[src/rtl/efuse_prog_sequencer.sv]
// eFuse program sequencer: qualifies a start request, latches a 32-bit fuse word and
// strobes fuse_prog once per set bit. Define EFUSE_START_CHECK_EN to add start-pulse width checking.
module efuse_prog_sequencer #(
  parameter int unsigned PROG_CYCLES = 16,
  parameter int unsigned GAP_CYCLES  = 2
) (
  input  logic        clk_8M,
  input  logic        rst,
  input  logic        start_pulse,
  input  logic [31:0] prog_data,
  output logic [4:0]  fuse_addr,
  output logic        fuse_prog,
  output logic        busy,
  output logic        done,
  output logic        err
);

  typedef enum logic [2:0] {IDLE, QUAL, LOAD, PROG, GAP, DONE} state_t;

  localparam logic [7:0] PROG_LAST = 8'(PROG_CYCLES - 1);
  localparam logic [7:0] GAP_LAST  = 8'(GAP_CYCLES - 1);
  localparam logic [4:0] ADDR_LAST = 5'd31;

  state_t      state, state_d;
  logic [7:0]  cnt, cnt_d;
  logic [4:0]  addr_d;
  logic [31:0] data_q, data_d;
  logic        start_q;
  logic        start_edge;
  logic        cur_bit;
  logic        last_bit;
  logic        prog_d;

`ifdef EFUSE_START_CHECK_EN
  localparam logic [7:0] QUAL_OK  = 8'd7;
  localparam logic [7:0] QUAL_MAX = 8'd15;
  logic        err_q, err_d;
`endif

  assign start_edge = start_pulse & ~start_q;
  assign cur_bit    = data_q[fuse_addr];
  assign last_bit   = (fuse_addr == ADDR_LAST);

  always_comb begin
    state_d = state;
    cnt_d   = cnt;
    addr_d  = fuse_addr;
    data_d  = data_q;
    prog_d  = 1'b0;
`ifdef EFUSE_START_CHECK_EN
    err_d   = 1'b0;
`endif
    case (state)
      IDLE: begin
        if (start_edge) begin
`ifdef EFUSE_START_CHECK_EN
          state_d = QUAL;
          cnt_d   = 8'd1;
`else
          state_d = LOAD;
`endif
        end
      end
`ifdef EFUSE_START_CHECK_EN
      // Exactly seven high samples qualify; a pulse stuck high is aborted at fifteen.
      QUAL: begin
        if (start_pulse) begin
          if (cnt == QUAL_MAX - 8'd1) begin
            err_d   = 1'b1;
            state_d = IDLE;
            cnt_d   = 8'd0;
          end else begin
            cnt_d = cnt + 8'd1;
          end
        end else begin
          cnt_d = 8'd0;
          if (cnt == QUAL_OK) begin
            state_d = LOAD;
          end else begin
            err_d   = 1'b1;
            state_d = IDLE;
          end
        end
      end
`endif
      LOAD: begin
        data_d  = prog_data;
        addr_d  = 5'd0;
        cnt_d   = 8'd0;
        state_d = PROG;
      end
      PROG: begin
        if (cur_bit) begin
          if (cnt == PROG_LAST) begin
            cnt_d   = 8'd0;
            state_d = GAP;
          end else begin
            cnt_d = cnt + 8'd1;
          end
        end else if (last_bit) begin
          state_d = DONE;
        end else begin
          addr_d = fuse_addr + 5'd1;
        end
      end
      GAP: begin
        if (cnt == GAP_LAST) begin
          cnt_d = 8'd0;
          if (last_bit) begin
            state_d = DONE;
          end else begin
            addr_d  = fuse_addr + 5'd1;
            state_d = PROG;
          end
        end else begin
          cnt_d = cnt + 8'd1;
        end
      end
      DONE: begin
        state_d = IDLE;
        addr_d  = 5'd0;
      end
      default: begin
        state_d = IDLE;
        cnt_d   = 8'd0;
        addr_d  = 5'd0;
      end
    endcase
    // Strobe is registered: look ahead at the bit the next cycle will service.
    prog_d = (state_d == PROG) && ((state == LOAD) ? prog_data[0] : data_q[addr_d]);
  end

  always_ff @(posedge clk_8M or negedge rst) begin
    if (!rst) begin
      state     <= IDLE;
      cnt       <= 8'd0;
      fuse_addr <= 5'd0;
      data_q    <= 32'd0;
      start_q   <= 1'b0;
      fuse_prog <= 1'b0;
`ifdef EFUSE_START_CHECK_EN
      err_q     <= 1'b0;
`endif
    end else begin
      state     <= state_d;
      cnt       <= cnt_d;
      fuse_addr <= addr_d;
      data_q    <= data_d;
      start_q   <= start_pulse;
      fuse_prog <= prog_d;
`ifdef EFUSE_START_CHECK_EN
      err_q     <= err_d;
`endif
    end
  end

  assign busy = (state != IDLE);
  assign done = (state == DONE);
`ifdef EFUSE_START_CHECK_EN
  assign err  = err_q;
`else
  assign err  = 1'b0;
`endif

endmodule

[config.mk]
export PLATFORM = ihp-sg13g2
export DESIGN_NAME = efuse_prog_sequencer
export DESIGN_NICKNAME = d
export VERILOG_FILES = /design/src/rtl/efuse_prog_sequencer.sv
export SDC_FILE = /design/constraint.sdc
export NUM_CORES = 1
export LEC_CHECK = 0
export BUFFER_PORTS_ARGS = -buffer_cell sg13g2_buf_2
export CAP_MARGIN = 20
export CORE_ASPECT_RATIO = 1.5
export CORE_MARGIN = 17
export CORE_UTILIZATION = 30
export CTS_CLUSTER_DIAMETER = 50
export DETAILED_ROUTE_END_ITERATION = 10
export PLACE_DENSITY_LB_ADDON = 0.05
export RECOVER_POWER = 50
export SLEW_MARGIN = 25
export SYNTH_ARGS = -nofsm -noshare
export SYNTH_HDL_FRONTEND = slang
export SYNTH_SLANG_ARGS = --single-unit
[constraint.sdc]
create_clock -name clk_8M -period 1.7 [get_ports clk_8M]
set_input_delay 0.17 -clock clk_8M [delete_from_list [all_inputs] [get_ports clk_8M]]
set_output_delay 0.17 -clock clk_8M [all_outputs]
set_load 0.01 [all_outputs]
# Word level (Yosys, flattened, before mapping)

Index checks and enable logic that the tools add are counted.

Reduce and logical (&&, ||, !) cells: 5
Bitwise gates (word level): 3
Add/subtract/negate cells: 2
Multiplexer cells: 20
Magnitude comparators: 2
Equality and inequality tests: 9

Operator list:

| operator                                                                     | count |
|---|---|
| 8-bit two-way mux                                                            | 3 |
| 8-bit one-hot mux with 3 select lines                                        | 1 |
| 3-bit two-way mux                                                            | 6 |
| 5-bit two-way mux                                                            | 3 |
| 5-bit one-hot mux with 3 select lines                                        | 1 |
| 5-bit by 6-bit less-than comparator with 1-bit output, second input constant | 2 |
| 3-bit one-hot mux with 4 select lines                                        | 1 |
| 1-bit binary-select mux with 5-bit select                                    | 2 |
| 3-bit by 2-bit equality test with 1-bit output, second input constant        | 3 |
| 8-bit by 1-bit adder with 8-bit output, second input constant                | 1 |
| 8-bit by 1-bit equality test with 1-bit output, second input constant        | 1 |
| 8-bit by 4-bit equality test with 1-bit output, second input constant        | 1 |
| 3-bit equality test, second input constant                                   | 2 |
| 5-bit by 1-bit adder with 5-bit output, second input constant                | 1 |
| 5-bit equality test, second input constant                                   | 1 |
| 3-bit logical NOT                                                            | 1 |
| 1-bit two-way mux                                                            | 3 |
| 3-bit nonzero test                                                           | 1 |
| 2-bit != test, second input constant                                         | 1 |
| 1-bit inverter                                                               | 2 |
| 2-bit AND reduction                                                          | 1 |
| 2-bit OR reduction                                                           | 1 |
| 1-bit bitwise AND                                                            | 1 |
| 1-bit logical AND                                                            | 1 |

Word-level logic and storage cells: 47
Register bits: 50
Output and inout bits: 9
Input port bits: 35

# Logic depth before layout (Yosys ltp)

Gate-level depths: netlist (run 1).

Word-level depth: 8
Depth in mapped cells: 13

# Least setup slack after synthesis (run 1)

Ideal clock, no wire load.

Kind: reg-to-reg
Start: register fuse_addr[0]
End: register fuse_prog
Period minus slack after synthesis: 1868 ps
Data arrival time: 1740 ps
Path slack: -168 ps
Stages on the path, launching flop included: 13
Buffers on the path: 2
Setup time: 127 ps
Path through: dfrbpq_1 -> buf_16 -> mux4_1 -> nor2_1 -> nor4_2 -> or4_1 -> nand3b_1 -> a22oi_1 -> buf_4 -> mux2_1 -> mux4_1 -> nor4_2 -> nor4_2

Longest elaborated chain between the ends: 8
Elaborated cells on any way between the ends: 18

Ends and longest elaborated chain:

| what                                                                         | line         | text |
|---|---|---|
| from (decl)                                                                  | 11           | `output logic [4:0] fuse_addr,` |
| from (signal assigned)                                                       | 147          | `fuse_addr <= addr_d;` |
| 1-bit binary-select mux with 5-bit select (tied with other cells)            | 41           | `assign cur_bit = data_q[fuse_addr];` |
| 1-bit two-way mux (not written as such) or 5-bit two-way mux (tied branches) | 41, 100, 109 |  |
| 5-bit two-way mux, on equally long branches                                  | 93, 107      |  |
| 5-bit one-hot mux with 3 select lines                                        | 53           | `case (state)` |
| 1-bit binary-select mux with 5-bit select                                    | 130          | `prog_d = (state_d == PROG) && ((state == LOAD) ? prog_data[0] : data_q[addr_d]);` |
| 1-bit two-way mux (not written as such)                                      | 130          |  |
| 1-bit two-way mux                                                            | 130          |  |
| 1-bit logical AND *                                                          | 130          |  |
| named net prog_d                                                             | 32           | `logic prog_d;` |
| to (signal assigned)                                                         | 150          | `fuse_prog <= prog_d;` |
| to (decl)                                                                    | 12           | `output logic fuse_prog,` |

Mark *: on every way through the listed nets, which the timed path passes. The rest lies on a longest branch. The select of a mux whose other input is x is not followed.
A chain may end at the register's enable or synchronous reset.

# Worst setup path after layout (run 1)

Same ends and word-level chain as after synthesis.

==> impl_metrics.env, run 1 <==
export IMPL_cts_buffer_depth=2
export IMPL_final_cell_mix="122 x buf_1, 54 x mux2_1, 52 x buf_2"
export IMPL_ir_worst_vdd_mv=8.20
export IMPL_syn_inst=265
export IMPL_netlist_area_um2=5380
export IMPL_end_kind="register"
export IMPL_intPower_mw=3.91
export IMPL_hold_viol=0
export IMPL_first_pass_iters=4
export IMPL_drtIter0Drc=95
export IMPL_via_count=2526
export IMPL_maxCapViolCount=0
export IMPL_syn_nets=300
export IMPL_hold_path_class="primary input to register"
export IMPL_place_congestion=0.477
export IMPL_synth_simple_gate_area_frac=0.137
export IMPL_fin_nets=481
export IMPL_antenna_found_initial=0
export IMPL_synth_area_per_cell_um2=20.3
export IMPL_synth_area_leader_cell="dfrbpq_1"
export IMPL_clockPowerShare=0.135
export IMPL_worstPathRequired_ns=1.74
export IMPL_drive_above_1_share=0.222
export IMPL_slew_violations=0
export IMPL_setup_tns_ns=-0.567
export IMPL_final_core_util=0.409
export IMPL_arrival_ns=2.04
export IMPL_fmax_mhz=500
export IMPL_wl_per_cell_um=26.8
export IMPL_cts_sinks=50
export IMPL_synth_flop_cell="dfrbpq_1"
export IMPL_tapCellCount=0
export IMPL_grt_usage=0.0600
export IMPL_power_leakage_nw=677
export IMPL_min_period_over_period=1.18
export IMPL_portBuffers=42
export IMPL_cts_buffers_inserted=9
export IMPL_synth_comb_area_leader="multiplexers"
export IMPL_pin_count=44
export IMPL_seq_area_frac_synth=0.455
export IMPL_grt_pass1_vias=2751
export IMPL_setup_violations_final=7
export IMPL_hold_buffers=0
export IMPL_cts_htree_levels=3
export IMPL_start_kind="register"
export IMPL_power_density_nw_per_um2=748
export IMPL_finClkSkew_ns=0.00461
export IMPL_cp_max_fo=4
export IMPL_core_area_um2=17300
export IMPL_status="complete, but fails checks"
export IMPL_relSlewSlack=0.891
export IMPL_ys_top_cells_by_area="dfrbpq_1 46%, mux2_1 19%, mux4_1 7.1%"
export IMPL_num_fill_cells=1097
export IMPL_grt_max_degree=9
export IMPL_diodes=0
export IMPL_cts_tree="done"
export IMPL_drv_fanout=0
export IMPL_areaGrowthSynthToFinish_pct=31.5
export IMPL_violations="negative setup slack"
export IMPL_die_x_um=143
export IMPL_timing_final_crit_period_ns=2.00
export IMPL_critical_path_class="register to register"
export IMPL_clk_latency_ns=0.18
export IMPL_combinationalPowerShare=0.421
export IMPL_grt_pass1_wl_um=18500
export IMPL_seq_power_share=0.444
export IMPL_rows=42
export IMPL_root_buffer="buf_8"
export IMPL_grt_ovfl_total=0
export IMPL_p_sw_frac=0.261
export IMPL_worstMarginPinSlew_ns=0.273
export IMPL_antenna_left=0
export IMPL_ys_seq_elements=50
export IMPL_drc=0
export IMPL_synthDistinctLibCells=35
export IMPL_synth_top_area_share=0.455
export IMPL_p_sw_mw=1.38
export IMPL_synthMuxAreaShare=0.256
export IMPL_path_clk_slew_ns=0.03
export IMPL_hpwl_um=9970
export IMPL_synth_compound_area_share=0.0809
export IMPL_rsz0062_at_grt="true"
export IMPL_synthXorXnorAreaFrac=0.00270
export IMPL_drt_wl_total_um=12100
export IMPL_die_h_um=198
export IMPL_setup_ws_ns=-0.302
export IMPL_yosysWarnings=1
export IMPL_final_common_cell="buf_1"
export IMPL_fp_dieArea_um2=28400
export IMPL_routed_via_density=5.60
export IMPL_start_util=0.311
==> worst paths after layout <==
kind,startpoint,end,slack [ns],cells past startpoint
setup / recovery,fuse_addr[0],fuse_prog,-0.30,13
hold / removal,start_pulse,start_q,0.09,1
setup reg to reg,fuse_addr[0],fuse_prog,-0.30,13
hold reg to reg,data_q[1],data_q[1],0.35,1
max in group asynchronous,rst,state[0],0.88,3
min in group asynchronous,rst,data_q[13],0.26,1
==> layer usage <==
layer / GRT usage / routed length (um)
Metal2: 0.160 / 7130
Metal3: 0.0871 / 4730
Metal4: 0 / 206
Metal5: 0 / 0
==> layout make-up <==
| type | count | area [um^2] | share of cell area |
|---|---|---|---|
| Timing Repair Buffer | 186 | 1640 | 0.232 |
| Tie cell | 1 | 7.26 | 0.00103 |
| Sequential cell | 50 | 2450 | 0.347 |
| Inverter | 12 | 67.1 | 0.00949 |
| Clock buffer | 10 | 220 | 0.0310 |
| Multi-Input combinational cell | 186 | 2650 | 0.375 |
| Clock inverter | 6 | 32.7 | 0.00462 |
==> kinds of logic (layout without fill, tap and decap cells) <==
family,Yosys count,in the layout
other cells,1,1
flops,50,50
simple gates,76,76
compound gates,44,44
mux,65,65
xor+xnor,1,1
buf+inv,28,214
==> power groups by stage <==
stage	logic, mW	registers (mW)	clock network, mW
2_1_floorplan	1.30	2.37	0
3_3_place_gp	2.08	2.38	0
3_5_place_dp	2.09	2.37	0
4_1_cts	2.14	2.36	0.742
5_1_grt	2.43	2.39	0.772
6_report	2.23	2.35	0.715
==> timing repair <==
| action | CTS | global route |
|---|---|---|
| resized for setup | 8 | 20 |
| cloned | 0 | 0 |
| setup buffers | 9 | 10 |
| endpoints found under the setup margin | 9 | 12 |
| pin swaps | 10 | 15 |
==> registers in the layout, indices dropped and copies added, names as in the netlist <==
signal and cells:
cnt 8, fuse_addr 5, start_q 1, state 3, data_q 32, fuse_prog 1
==> critical path, cell delays in order, from the launching register on <==
cell,delay [ns]
dfrbpq_2,0.23
buf_8,0.10
mux4_1,0.22
nor2_2,0.06
nor3_2,0.04
or4_1,0.23
nand3b_1,0.07
buf_1,0.08
o21ai_1,0.07
buf_2,0.11
mux4_1,0.23
or4_1,0.12
nand4_1,0.14
nor4_2,0.16
==> through the flow <==
step	instances	hold slack (ns)	total power [mW]	cell area [um^2]	setup WS [ns]
6_report	451	0.0851	5.29	7070	-0.302
5_1_grt	451	0.0710	5.59	7070	-0.423
3_5_place_dp	418	0.268	4.46	6560	-0.324
4_1_cts	443	0.0723	5.23	6920	-0.303
3_3_place_gp	417	0.268	4.46	6550	-0.356
2_1_floorplan	265	0.202	3.67	5380	-0.162
==> cells in the mapped netlist (2+ instances only) <==
cell / number
nand2_1: 13
mux2_1: 55
nand2b_1: 5
nor2b_1: 3
inv_1: 12
a22oi_1: 4
nand3_1: 5
buf_16: 3
or3_1: 2
nand3b_1: 3
a21o_1: 5
nor2_1: 18
and3_1: 2
dfrbpq_1: 50
nor4_2: 3
nor4_1: 2
or2_1: 2
o21ai_1: 25
or4_1: 3
buf_1: 6
a21oi_1: 8
nor3_1: 8
mux4_1: 10
nand4_1: 2
buf_4: 6
Note: power is estimated with default switching activity, not from simulation.
==> inputs of run 2 (changes only) <==
==> constraint.sdc (replaced) <==
create_clock -name clk_8M -period 1.7 [get_ports clk_8M]
set_input_delay 0 -clock clk_8M [delete_from_list [all_inputs] [get_ports clk_8M]]
set_output_delay 0 -clock clk_8M [all_outputs]
set_load 0.01 [all_outputs]
==> run 2 against run 1 <==
The flow still finishes with violations (negative setup slack). Routed wire length up 4.8%. Utilization grew 2.9 points. Critical path depth is 1 higher. Critical endpoint unchanged. Highest routed layer unchanged. Sequential power about the same. Global-route usage grew 0.29 points.
==> impl_metrics.env, run 2 (synthesized netlist as in run 1, its figures left out) <==
export IMPL_design_area_um2=7580
export IMPL_power_density_nw_per_um2=704
export IMPL_portBuffers=42
export IMPL_tapCellCount=0
export IMPL_grt_max_degree=9
export IMPL_critical_path_class="register to register"
export IMPL_arrival_ns=2.07
export IMPL_first_pass_iters=4
export IMPL_rsz0062_at_grt="true"
export IMPL_cp_max_fo=5
export IMPL_antenna_left=0
export IMPL_final_core_util=0.438
export IMPL_cts_htree_levels=3
export IMPL_final_cell_mix="105 x buf_1, 55 x buf_2, 54 x mux2_1"
export IMPL_pin_count=44
export IMPL_grt_usage=0.0629
export IMPL_top_usage_layer="Metal2"
export IMPL_grt_pass1_wl_um=19600
export IMPL_regMostFlops="data_q"
export IMPL_grt_pass1_vias=2898
export IMPL_grtUsagemetal4=0
export IMPL_num_fill_cells=1072
export IMPL_fmax_mhz=500
export IMPL_drv_fanout=0
export IMPL_die_x_um=143
export IMPL_drt_wl_total_um=12600
export IMPL_metal2_usage=0.173
export IMPL_via_count=2650
export IMPL_status="complete, but fails checks"
export IMPL_fin_nets=503
export IMPL_hold_path_class="primary input to register"
export IMPL_end_kind="register"
export IMPL_power_leakage_nw=656
export IMPL_placed_cell_area_um2=6500
export IMPL_violations="negative setup slack"
export IMPL_drive_above_1_share=0.237
export IMPL_rrSetupSlack_ns=-0.30
export IMPL_drtIter0Drc=108
export IMPL_timing_final_crit_period_ns=2.00
export IMPL_setup_tns_ns=-0.779
export IMPL_antenna_found_initial=0
export IMPL_hold_viol=0
export IMPL_use_metal3=0.0872
export IMPL_routed_via_density=5.61
export IMPL_worstPathRequired_ns=1.77
export IMPL_ir_worst_vdd_mv=8.83
export IMPL_timing_hold_ws_ns=0.0204
export IMPL_start_util=0.311
export IMPL_hpwl_um=10100
export IMPL_cts_sinks=50
export IMPL_final_common_cell="buf_1"
export IMPL_path_clk_slew_ns=0.03
export IMPL_relSlewSlack=0.887
export IMPL_setup_violations_final=8
export IMPL_core_area_um2=17300
export IMPL_worstMarginPinSlew_ns=0.282
export IMPL_min_period_over_period=1.18
export IMPL_cts_buffers_inserted=9
export IMPL_place_congestion=0.475
export IMPL_placed_cells=412
export IMPL_setup_ws_ns=-0.301
export IMPL_finClkSkew_ns=0.00524
export IMPL_start_kind="register"
export IMPL_largest_registers="data_q: 32 flops, cnt: 8 flops, fuse_addr: 5 flops"
export IMPL_multi_input_area_um2=2660
export IMPL_cts_tree="done"
export IMPL_fp_dieArea_um2=28400
export IMPL_wl_per_cell_um=26.8
export IMPL_cts_buffer_depth=2
export IMPL_drc=0
export IMPL_grt_ovfl_total=0
export IMPL_die_h_um=198
export IMPL_areaGrowthSynthToFinish_pct=40.9
export IMPL_clk_latency_ns=0.18
export IMPL_stdcell_count=472
export IMPL_root_buffer="buf_8"
export IMPL_slew_violations=0
export IMPL_largest_reg_flops=32
export IMPL_rows=42
export IMPL_regArea_um2=2450
export IMPL_diodes=0
export IMPL_maxCapViolCount=0
==> run 2: cell types whose count changed in the layout (fill, tap and decap cells not counted), moves of 2 or more <==
cell and delta:
buf_1 -17, inv_1 -2, dlygate4sd3_1 +31, buf_2 +3, nor2_1 -2, buf_8 +3
nor2_2 +2
==> run 2: through the flow <==
step | power (mW) | worst slack (ns)
finish | 5.34 | -0.301
global route | 5.64 | -0.442
CTS | 5.28 | -0.351
detailed placement | 4.43 | -0.357
global placement | 4.44 | -0.361
floorplan | 3.67 | -0.162
==> run 2: cell type report <==
class / instances / share of cell area
clock buffers: 9 / 0.0280
inverters: 12 / 0.00981
flip-flops and latches: 50 / 0.324
multi-input cells: 186 / 0.351
repair buffers: 208 / 0.282
tie cells: 1 / 0.000957
clock inverters: 6 / 0.00431
==> run 2: where the power goes <==
part           switching [mW]  internal, mW
logic                   0.928          1.34
registers               0.151          2.20
clock network           0.312         0.400
total                    1.39          3.94
==> run 2: routing by layer <==
| metal | routed length [um] | vias up |
|---|---|---|
| Metal5 | 0 | - |
| Metal4 | 175 | 0 |
| Metal3 | 4800 | 37 |
| Metal2 | 7670 | 1184 |
| Metal1 | - | 1429 |
==> run 2: worst paths after layout <==
kind                                end  cells past startpoint     startpoint
setup / recovery              fuse_prog                     14   fuse_addr[0]
hold / removal               data_q[11]                      2  prog_data[11]
setup reg to reg              fuse_prog                     14   fuse_addr[0]
hold reg to reg               data_q[1]                      1      data_q[1]
max in group asynchronous        cnt[0]                      3            rst
min in group asynchronous  fuse_addr[1]                      1            rst
==> run 2: repair_timing <==
item / 4_1_cts / 5_1_grt
hold buffers: 27 / 4
setup buffers: 13 / 5
resized for setup: 14 / 32
endpoints found under the hold margin: 27 / 4
pin swaps: 10 / 11
setup endpoints to repair: 9 / 12
==> run 2: worst max-delay path, cell delays in order (launching register included) <==
cell and delay, ns:
dfrbpq_2 0.25, buf_8 0.10, nand2b_2 0.09, buf_2 0.07
nor2_2 0.04, nor3_2 0.11, or4_1 0.15, nand3b_1 0.12
buf_2 0.10, a22oi_1 0.16, buf_8 0.14, mux2_1 0.16
mux4_1 0.21, nor4_2 0.11, nor4_2 0.07
